$ cat src/rtl/spi_master_tx.sv
// SPI master transmit stage.
// Serialises bytes MSB-first on sclk/mosi with an active-low chip select.
// sclk idles high, the receiver samples on falling edges, and mosi changes
// on rising edges. Back-to-back bytes stream without releasing cs_n.
// All SPI-side outputs are registered. tx_ready is decoded from registers only.
module spi_master_tx #(
  parameter int HALF_PERIOD = 2
) (
  input  logic       clk,
  input  logic       rst,
  input  logic [7:0] tx_data,
  input  logic       tx_valid,
  output logic       tx_ready,
  output logic       sclk,
  output logic       mosi,
  output logic       cs_n,
  output logic       busy,
  output logic       byte_done
);

  localparam int            DW       = $clog2(HALF_PERIOD + 1);
  localparam logic [DW-1:0] DIV_LAST = DW'(HALF_PERIOD - 1);
  localparam logic [DW-1:0] DIV_ONE  = DW'(1);

  typedef enum logic [1:0] {
    IDLE  = 2'd0,
    SETUP = 2'd1,
    LOW   = 2'd2,
    HIGH  = 2'd3
  } state_t;

  state_t        state_r, state_s;
  logic [DW-1:0] div_r, div_s;
  logic [2:0]    bit_r, bit_s;
  logic [7:0]    shift_r, shift_s;
  logic          last_r, last_s;

  logic sclk_r, sclk_s;
  logic mosi_r, mosi_s;
  logic cs_n_r, cs_n_s;
  logic busy_r, busy_s;
  logic byte_done_r, byte_done_s;

  logic phase_end_s;
  logic window_s;
  logic accept_s;

  // The final cycle of the 8th LOW phase doubles as the burst window.
  assign phase_end_s = (div_r == DIV_LAST);
  assign window_s    = (state_r == LOW) && (bit_r == 3'd7) && phase_end_s;
  assign tx_ready    = (state_r == IDLE) || window_s;
  assign accept_s    = tx_valid && tx_ready;

  assign sclk      = sclk_r;
  assign mosi      = mosi_r;
  assign cs_n      = cs_n_r;
  assign busy      = busy_r;
  assign byte_done = byte_done_r;

  // State register: FSM, counters, shifter and registered outputs.
  always_ff @(posedge clk or negedge rst) begin
    if (!rst) begin
      state_r     <= IDLE;
      div_r       <= '0;
      bit_r       <= 3'd0;
      shift_r     <= 8'd0;
      last_r      <= 1'b0;
      sclk_r      <= 1'b1;
      mosi_r      <= 1'b1;
      cs_n_r      <= 1'b1;
      busy_r      <= 1'b0;
      byte_done_r <= 1'b0;
    end else begin
      state_r     <= state_s;
      div_r       <= div_s;
      bit_r       <= bit_s;
      shift_r     <= shift_s;
      last_r      <= last_s;
      sclk_r      <= sclk_s;
      mosi_r      <= mosi_s;
      cs_n_r      <= cs_n_s;
      busy_r      <= busy_s;
      byte_done_r <= byte_done_s;
    end
  end

  // Next-state logic: phase sequencing, byte loads and bit shifting.
  always_comb begin
    state_s = state_r;
    div_s   = div_r;
    bit_s   = bit_r;
    shift_s = shift_r;
    last_s  = last_r;
    case (state_r)
      IDLE: begin
        if (accept_s) begin
          state_s = SETUP;
          div_s   = '0;
          shift_s = tx_data;
          bit_s   = 3'd0;
          last_s  = 1'b0;
        end else begin
          div_s = '0;
        end
      end
      SETUP: begin
        if (phase_end_s) begin
          state_s = LOW;
          div_s   = '0;
        end else begin
          div_s = div_r + DIV_ONE;
        end
      end
      LOW: begin
        if (phase_end_s) begin
          state_s = HIGH;
          div_s   = '0;
          if (bit_r == 3'd7) begin
            if (accept_s) begin
              // Burst: the coming HIGH phase acts as setup for the new byte.
              shift_s = tx_data;
              bit_s   = 3'd0;
              last_s  = 1'b0;
            end else begin
              // Ending: all-ones makes mosi return to its idle level.
              shift_s = 8'hFF;
              last_s  = 1'b1;
            end
          end else begin
            shift_s = {shift_r[6:0], 1'b0};
            bit_s   = bit_r + 3'd1;
          end
        end else begin
          div_s = div_r + DIV_ONE;
        end
      end
      HIGH: begin
        if (phase_end_s) begin
          div_s = '0;
          if (last_r) begin
            state_s = IDLE;
          end else begin
            state_s = LOW;
          end
        end else begin
          div_s = div_r + DIV_ONE;
        end
      end
      default: begin
        state_s = IDLE;
        div_s   = '0;
        bit_s   = 3'd0;
        shift_s = 8'd0;
        last_s  = 1'b0;
      end
    endcase
  end

  // Output logic: next values of the registered SPI-side outputs.
  always_comb begin
    sclk_s      = (state_s != LOW);
    cs_n_s      = (state_s == IDLE);
    busy_s      = (state_s != IDLE);
    byte_done_s = (state_s == LOW) && (bit_s == 3'd7) && (div_s == DIV_LAST);
    if (state_s == IDLE) begin
      mosi_s = 1'b1;
    end else begin
      mosi_s = shift_s[7];
    end
  end

endmodule

$ cat config.mk
export PLATFORM = ihp-sg13g2
export DESIGN_NAME = spi_master_tx
export DESIGN_NICKNAME = d
export VERILOG_FILES = /design/src/rtl/spi_master_tx.sv
export SDC_FILE = /design/constraint.sdc
export NUM_CORES = 1
export LEC_CHECK = 0
export BUFFER_PORTS_ARGS = -buffer_cell sg13g2_buf_2
export CORE_UTILIZATION = 30
export CTS_CLUSTER_DIAMETER = 80
export DETAILED_ROUTE_END_ITERATION = 8
export PLACE_DENSITY_LB_ADDON = 0.12
export SLEW_MARGIN = 20
export SYNTH_ARGS = -nofsm -noshare
export SYNTH_HDL_FRONTEND = slang
export SYNTH_SLANG_ARGS = --single-unit
$ cat constraint.sdc
create_clock -name clk -period 0.95 [get_ports clk]
set_clock_uncertainty 0.2 [all_clocks]
set_input_delay 0.095 -clock clk [delete_from_list [all_inputs] [get_ports clk]]
set_output_delay 0.095 -clock clk [all_outputs]
set_load 0.02 [all_outputs]
$ cat ihp-sg13g2_excerpts/config.mk
# Some lines of ihp-sg13g2/config.mk
# A value set with ?= is a default, which the design's own settings replace.
export DONT_USE_CELLS += \
sg13g2_lgcp_1 \
sg13g2_sighold \
sg13g2_slgcp_1 \
sg13g2_dfrbp_2
export IO_PLACER_V ?= Metal2
export IO_PLACER_H ?= Metal3
export CORE_MARGIN ?= 17.5
export PLACE_DENSITY ?= 0.65
export MIN_ROUTING_LAYER    ?= Metal2
export MAX_ROUTING_LAYER    ?= Metal5
$ cat ihp-sg13g2_excerpts/tech.lef
# Some lines of ihp-sg13g2/lef/sg13g2_tech.lef
LAYER Metal1
  TYPE ROUTING ;
  DIRECTION HORIZONTAL ;
  PITCH 0.42 ;
  WIDTH 0.16 ;
END Metal1
LAYER Metal2
  TYPE ROUTING ;
  DIRECTION VERTICAL ;
  PITCH 0.48 ;
  WIDTH 0.20 ;
END Metal2
LAYER Metal3
  TYPE ROUTING ;
  DIRECTION HORIZONTAL ;
  PITCH 0.42 ;
  WIDTH 0.20 ;
END Metal3
LAYER Metal4
  TYPE ROUTING ;
  DIRECTION VERTICAL ;
  PITCH 0.48 ;
  WIDTH 0.20 ;
END Metal4
LAYER Metal5
  TYPE ROUTING ;
  DIRECTION HORIZONTAL ;
  PITCH 0.42 ;
  WIDTH 0.20 ;
END Metal5
# Some lines of ihp-sg13g2/lef/sg13g2_stdcell.lef
SITE CoreSite
  CLASS CORE ;
  SIZE 0.48 BY 3.78 ;
END CoreSite
$ cat ihp-sg13g2_excerpts/setRC.tcl
# Some lines of ihp-sg13g2/setRC.tcl
# kohm/um and pF/um, for estimates until the routed wires are extracted.
set_layer_rc -layer Metal2 -resistance 2.53519E-03 -capacitance 1.69121E-04
set_layer_rc -layer Metal3 -resistance 1.54329E-03 -capacitance 1.82832E-04
set_layer_rc -layer Metal4 -resistance 6.31424E-04 -capacitance 1.66454E-04
set_layer_rc -layer Metal5 -resistance 6.84051E-04 -capacitance 8.57431E-05
set_wire_rc -signal -resistance 2.07259E-03 -capacitance 1.73072E-04
set_wire_rc -clock -resistance 2.48603E-03 -capacitance 1.44812E-04
$ cat ihp-sg13g2_excerpts/cells.lib
/* An excerpt, not the whole library; the values are those that the flow read. Cells: for some kinds
   of gate, the type with the most instances after synthesis. Some cells of the worst setup path
   after layout are included. Delay tables are given for some arcs of that path. Other cells,
   attributes and tables are omitted. */
/* ihp-sg13g2/lib/sg13g2_stdcell_typ_1p20V_25C.lib */
library (sg13g2_stdcell_typ_1p20V_25C) {
  delay_model : table_lookup;
  capacitive_load_unit (1,pf);
  leakage_power_unit : "1pW";
  time_unit : "1ns";
  voltage_unit : "1V";
  nom_temperature : 25;
  nom_voltage : 1.2;
  operating_conditions (sg13g2_stdcell_typ_1p20V_25C) {
    process : 1;
    temperature : 25;
    voltage : 1.2;
  }
  lu_table_template (TIMING_DELAY_7x7ds1) {
    variable_1 : input_net_transition;
    variable_2 : total_output_net_capacitance;
  }
  cell (sg13g2_buf_2) {
    area : 9.072;
    pin (X) {
      direction : "output";
      function : "A";
      timing () {
        related_pin : "A";
        timing_sense : positive_unate;
        timing_type : combinational;
        cell_fall (TIMING_DELAY_7x7ds1) {
          index_1 ("0.0186, 0.0966, 0.174, 0.3294, 0.6408, 1.263, 2.5074");
          index_2 ("0.001, 0.0468, 0.078, 0.1296, 0.216, 0.36, 0.6");
          values ( \
            "0.0610477, 0.122568, 0.157706, 0.215185, 0.311077, 0.470558, 0.736255", \
            "0.0973287, 0.160149, 0.195372, 0.252816, 0.348678, 0.508213, 0.773823", \
            "0.121182, 0.185907, 0.221283, 0.278717, 0.374545, 0.533945, 0.799671", \
            "0.154834, 0.224317, 0.259635, 0.317004, 0.4127, 0.572011, 0.837483", \
            "0.200369, 0.278554, 0.314848, 0.371552, 0.466412, 0.625818, 0.890958", \
            "0.25536, 0.348347, 0.386094, 0.442896, 0.537948, 0.696205, 0.961124", \
            "0.323575, 0.436744, 0.478766, 0.539276, 0.635419, 0.794093, 1.05872" \
          );
        }
      }
    }
    pin (A) {
      direction : "input";
      capacitance : 0.00261926;
    }
  }
  cell (sg13g2_dfrbpq_1) {
    area : 48.9888;
    cell_leakage_power : 510.516;
    pin (Q) {
      direction : "output";
      function : "IQ";
    }
    pin (CLK) {
      direction : "input";
      capacitance : 0.00276968;
    }
    pin (D) {
      direction : "input";
      capacitance : 0.00141962;
    }
    pin (RESET_B) {
      direction : "input";
      capacitance : 0.00508666;
    }
    ff (IQ,IQN) {
      clear : "RESET_B'";
      clocked_on : "CLK";
      next_state : "D";
    }
  }
  cell (sg13g2_dfrbpq_2) {
    area : 50.8032;
    pin (Q) {
      direction : "output";
      function : "IQ";
      timing () {
        related_pin : "CLK";
        timing_sense : non_unate;
        timing_type : rising_edge;
        cell_fall (TIMING_DELAY_7x7ds1) {
          index_1 ("0.0186, 0.0966, 0.174, 0.3294, 0.6408, 1.263, 2.5074");
          index_2 ("0.001, 0.0468, 0.078, 0.1296, 0.216, 0.36, 0.6");
          values ( \
            "0.166796, 0.229169, 0.264228, 0.321604, 0.417295, 0.576601, 0.841756", \
            "0.204373, 0.266674, 0.301771, 0.359087, 0.454836, 0.614001, 0.879566", \
            "0.229688, 0.291984, 0.327085, 0.384473, 0.480137, 0.639458, 0.904642", \
            "0.266348, 0.328652, 0.363775, 0.42114, 0.516847, 0.676008, 0.941281", \
            "0.317347, 0.379652, 0.414753, 0.472102, 0.567793, 0.727, 0.992259", \
            "0.386113, 0.448498, 0.483598, 0.540978, 0.636648, 0.795895, 1.06114", \
            "0.47277, 0.535037, 0.570129, 0.627507, 0.723248, 0.882508, 1.14765" \
          );
        }
      }
    }
    pin (CLK) {
      direction : "input";
      capacitance : 0.00277906;
    }
    pin (D) {
      direction : "input";
      capacitance : 0.00142328;
    }
    pin (RESET_B) {
      direction : "input";
      capacitance : 0.00513072;
    }
    ff (IQ,IQN) {
      clear : "RESET_B'";
      clocked_on : "CLK";
      next_state : "D";
    }
  }
  cell (sg13g2_inv_1) {
    area : 5.4432;
    cell_leakage_power : 63.0032;
    pin (Y) {
      direction : "output";
      function : "!(A)";
    }
    pin (A) {
      direction : "input";
      capacitance : 0.00286745;
    }
  }
  cell (sg13g2_nor3_2) {
    area : 16.3296;
    pin (Y) {
      direction : "output";
      function : "!(A+B+C)";
      timing () {
        related_pin : "B";
        timing_sense : negative_unate;
        timing_type : combinational;
        cell_rise (TIMING_DELAY_7x7ds1) {
          index_1 ("0.0186, 0.0966, 0.174, 0.3294, 0.6408, 1.263, 2.5074");
          index_2 ("0.001, 0.0468, 0.078, 0.1296, 0.216, 0.36, 0.6");
          values ( \
            "0.0646975, 0.269395, 0.406645, 0.633352, 1.01275, 1.64505, 2.69874", \
            "0.0892436, 0.298488, 0.43628, 0.663492, 1.04352, 1.67575, 2.72967", \
            "0.103805, 0.324675, 0.46273, 0.689967, 1.07028, 1.70316, 2.75697", \
            "0.121817, 0.374676, 0.516109, 0.744561, 1.12484, 1.75806, 2.81241", \
            "0.144463, 0.459076, 0.61494, 0.853322, 1.23753, 1.87139, 2.92623", \
            "0.178861, 0.584793, 0.771326, 1.04058, 1.44919, 2.09473, 3.1501", \
            "0.233236, 0.762208, 1.00207, 1.33103, 1.8054, 2.50736, 3.5984" \
          );
        }
      }
    }
    pin (A) {
      direction : "input";
      capacitance : 0.00575969;
    }
    pin (B) {
      direction : "input";
      capacitance : 0.0057518;
    }
    pin (C) {
      direction : "input";
      capacitance : 0.00557185;
    }
  }
  cell (sg13g2_o21ai_1) {
    area : 9.072;
    cell_leakage_power : 126.64;
    pin (Y) {
      direction : "output";
      function : "!((A1+A2)*B1)";
    }
    pin (A1) {
      direction : "input";
      capacitance : 0.00337155;
    }
    pin (A2) {
      direction : "input";
      capacitance : 0.0033406;
    }
    pin (B1) {
      direction : "input";
      capacitance : 0.00320963;
    }
  }
}
==> Cells and area after synthesis, for the excerpt's cell types <==
{ "synth_cell_usage": {"columns": ["lib_cell", "count", "total_area_um2"], "rows": [
  ["dfrbpq_1", 21, 1028.8],
  ["o21ai_1", 16, 145.2],
  ["inv_1", 13, 70.8],
  ["nor3_2", 1, 16.3],
  ["buf_2", 1, 9.1],
  ["other types (27)", 83, 874.3],
  ["all cells", 135, 2144.4]
]} }

==> Worst setup path after layout, arc by arc <==
Extracted parasitics: loads include the wires, and delays are computed at the effective capacitance, not at the whole load.
{ "layout_launch": {"path_type": "register to output", "launch_clk_at_ns": 0.1895} }
{ "layout_path_arcs": {"columns": ["lib_cell", "pins", "edge_in_out", "input_wire_delay_ns", "input_slew_ns", "load_pF", "cell_delay_ns"], "rows": [
  ["dfrbpq_2", "CLK -> Q", "rise -> fall", 0.0000, 0.0428, 0.0162, 0.1990],
  ["nand2b_1", "A_N -> Y", "fall -> fall", 0.0001, 0.0376, 0.0106, 0.1118],
  ["buf_2", "A -> X", "fall -> fall", 0.0001, 0.0757, 0.0152, 0.1070],
  ["nor3_2", "B -> Y", "fall -> rise", 0.0002, 0.0367, 0.0082, 0.1026],
  ["or2_1", "A -> X", "rise -> rise", 0.0001, 0.0864, 0.0105, 0.1169],
  ["buf_8", "A -> X", "rise -> rise", 0.0001, 0.0527, 0.0229, 0.0810]
]} }
{ "layout_path_end": {"t_arrival_ns": 0.9088, "required_ns": 0.6550, "slack_ns": -0.2538} }

==> impl_metrics.tcl <==
set metrics [dict create \
    synth_cells 135 \
    rsz0062_at_grt "yes" \
    crit_path_start_kind "flip-flop" \
    tap_cells 0 \
    vdd_ir_drop_max_mv 11.9 \
    dp_hpwl_um 3230 \
    startpoint "state_r[0]$_DFF_PN0_" \
    chipHeight_um 120 \
    globalplace.congestion 0.473 \
    yosysSeqAreaShare_pct 48.0 \
    clock.fmax_mhz 831 \
    overflow 0 \
    ys_seq_elements 21 \
    setup_viol 17 \
    status "complete, but fails checks" \
    finalWirelength_um 4320 \
    cts_root_buffer "buf_4" \
    cts_htree_levels 2 \
    worstPathArrival_ns 0.91 \
    antenna_found_initial 0 \
    clk_latency_ns 0.19 \
    rows 21 \
    crit_family "simple AND/OR/NAND/NOR gates" \
    path_depth 5 \
    grtUsageTotal_pct 4.40 \
    synth_top_area_cell "dfrbpq_1" \
    cpPeakStageDelay_ns 0.20 \
    design_area_sq_um 2920 \
    end_kind "primary output" \
    power_density_nw_per_um2 1320 \
    dr.pass1.iters 4 \
    dp_slack_ns -0.192 \
    worst_pin_slew_ns 0.159 \
    via_per_inst 5.52 \
    dieWidth_um 120 \
    cp_slowest_cell "dfrbpq_2" \
    p_total_uw 3860 \
    finalWorstSetupSlack_ns -0.254 \
    clock_sinks 21 \
    layout.nets 214 \
    slew_headroom_pct 93.6 \
    cts_buffer_depth 2 \
    synth_area_sq_um 2140 \
    finalMaxSlewViolations 0 \
    clk_pin_slew_worst_paths_ns 0.04 \
    violations "setup timing" \
    numCtsBuffers 5 \
    coreArea_sq_um 6670 \
    tns_ns -3.22 \
    post-route-period-util_pct 127 \
    ant_nets 0 \
    post-synth-top-area-fraction_pct 48.0 \
    setup.worst_path.end "tx_ready" \
    io-pin-count 17 \
    maxCapViolations 0 \
    place_area_sq_um 2480 \
    r2r-end "shift_r[1]$_DFFE_PN0P_" \
    cts_tree "built" \
    layout-drive-gt1-share_pct 33.3 \
    vias 1127 \
    drt_iter0_drc 51 \
    rrSetupSlack_ns -0.25 \
    critPathRequiredTime_ns 0.65 \
    syn_avg_cell_area_sq_um 15.9 \
    drc 0 \
    die_area_sq_um 14300 \
    r2r_start "bit_r[2]$_DFF_PN0_" \
    postLayoutCoreUtil_pct 43.8 \
    hold_viol_final 0 \
    yosys_warnings 1 \
    hold_class "in2reg" \
    portBuffers 16 \
    area_growth_pct 36.3 \
    crit_path_max_fanout 3 \
    grt_pass1_wl_um 6920 \
    critPathBufInv 2 \
    ys_types 32 \
    diodes 0 \
    synth_area_leaders "dfrbpq_1 (48%), o21ai_1 (6.8%), a21oi_1 (4.2%)" \
    grt_pass1_vias 1131 \
    wl_per_cell_um 21.2 \
    critical_path_class "reg2out" \
    p_leak_uw 0.249 \
    r2r_cells 7 \
    syn_nets 146 \
    min_from "tx_data[7]" \
    grt_start_max_net_pins 9 \
    drv_fanout 0 \
    initial_core_util_pct 32.2 \
    period_needed_ns 1.20 \
    crit_chain "nand2b_1 > buf_2 > nor3_2 > or2_1 > buf_8" \
]
per-stage QoR:
stage          hold WS [ns]  std cells
4_1_cts              0.0399        202
2_1_floorplan      -0.00799        135
3_3_place_gp         0.0725        177
3_5_place_dp         0.0734        177
6_report             0.0437        204
5_1_grt              0.0550        204
sequential cells by signal, indices dropped and copies added (netlist names), 2 cells and up:
name / flops
bit_r: 3
div_r: 2
state_r: 2
shift_r: 8
report_power, final:
part	switching, uW	internal, uW	total (uW)
registers	133	1720	1850
clock network	201	203	404
logic	818	785	1600
total	1150	2710	3860
worst min-delay path by stage:
stage / endpoint / slack, ns / cells past startpoint
floorplan: busy$_DFF_PN0_ / -0.008 / 0
global placement: shift_r[4]$_DFFE_PN0P_ / 0.07 / 3
detailed placement: shift_r[1]$_DFFE_PN0P_ / 0.07 / 3
CTS: shift_r[7]$_DFF_PN0_ / 0.04 / 5
global route: shift_r[7]$_DFF_PN0_ / 0.05 / 5
finish: shift_r[7]$_DFF_PN0_ / 0.04 / 5
layout make-up:
class / count / area (sq um)
fillers: 435 / 3740
repair buffers: 68 / 735
inverters: 14 / 78.0
clock buffers: 5 / 72.6
multi-input cells: 93 / 982
flip-flops and latches: 21 / 1040
clock inverters: 3 / 16.3
worst reg2reg max path: stages (launching register included):
cell and delay (ns):
dfrbpq_2 0.19, nand3_1 0.13, buf_4 0.11, buf_2 0.08, buf_8 0.08, mux2_2 0.14
a22oi_1 0.09, o21ai_1 0.05
per-layer routing:
layer / track usage [%] / vias up / wire (um)
Metal4: 0 / 0 / 93
Metal3: 6.66 / 14 / 1730
Metal5: 0 / - / 0
Metal2: 11.5 / 498 / 2490
Metal1: - / 615 / -
timing repair:
action,CTS,global route
hold buffers,8,0
endpoints found under the setup margin,20,21
hold endpoints to repair,13,0
pin swaps,6,8
resized for setup,13,15
setup buffers,9,5
synthesized netlist by cell type:
| master | n |
|---|---|
| a22oi_1 | 7 |
| or3_2 | 1 |
| buf_1 | 3 |
| nand3b_1 | 4 |
| a21oi_1 | 10 |
| a221oi_1 | 1 |
| buf_8 | 1 |
| nand2b_1 | 4 |
| nor4_1 | 1 |
| o21ai_1 | 16 |
| nor2b_1 | 3 |
| dfrbpq_1 | 21 |
| nor2_1 | 7 |
| buf_2 | 1 |
| mux2_1 | 2 |
| nand2b_2 | 1 |
| nor2b_2 | 1 |
| buf_16 | 1 |
| nor2_2 | 1 |
| buf_4 | 1 |
| nand4_1 | 2 |
| inv_2 | 1 |
| nor3_1 | 6 |
| or2_2 | 1 |
| inv_1 | 13 |
| and2_1 | 4 |
| or2_1 | 1 |
| nand2_1 | 10 |
| nor3_2 | 1 |
| mux2_2 | 2 |
| a21o_1 | 2 |
| nand3_1 | 5 |
cell usage in the layout, fill, tap and decap left out, types with 5 or more instances in the layout:
cell,n
buf_1,24
o21ai_1,16
nand3_1,5
buf_8,6
dlygate4sd3_1,8
nand2_1,9
inv_1,16
buf_2,27
a22oi_1,7
a21oi_1,9
dfrbpq_2,6
dfrbpq_1,15
nor2_2,6
buf_4,8
logic make-up after synthesis:
| family | synth area share [%] |
|---|---|
| AND/OR/NAND/NOR | 23.1 |
| AO/OA/AOI/OAI | 16.4 |
| flip-flops | 48.0 |
| buffers and inverters | 8.97 |
| multiplexers | 3.55 |
Power figures use the tool's default switching activity.
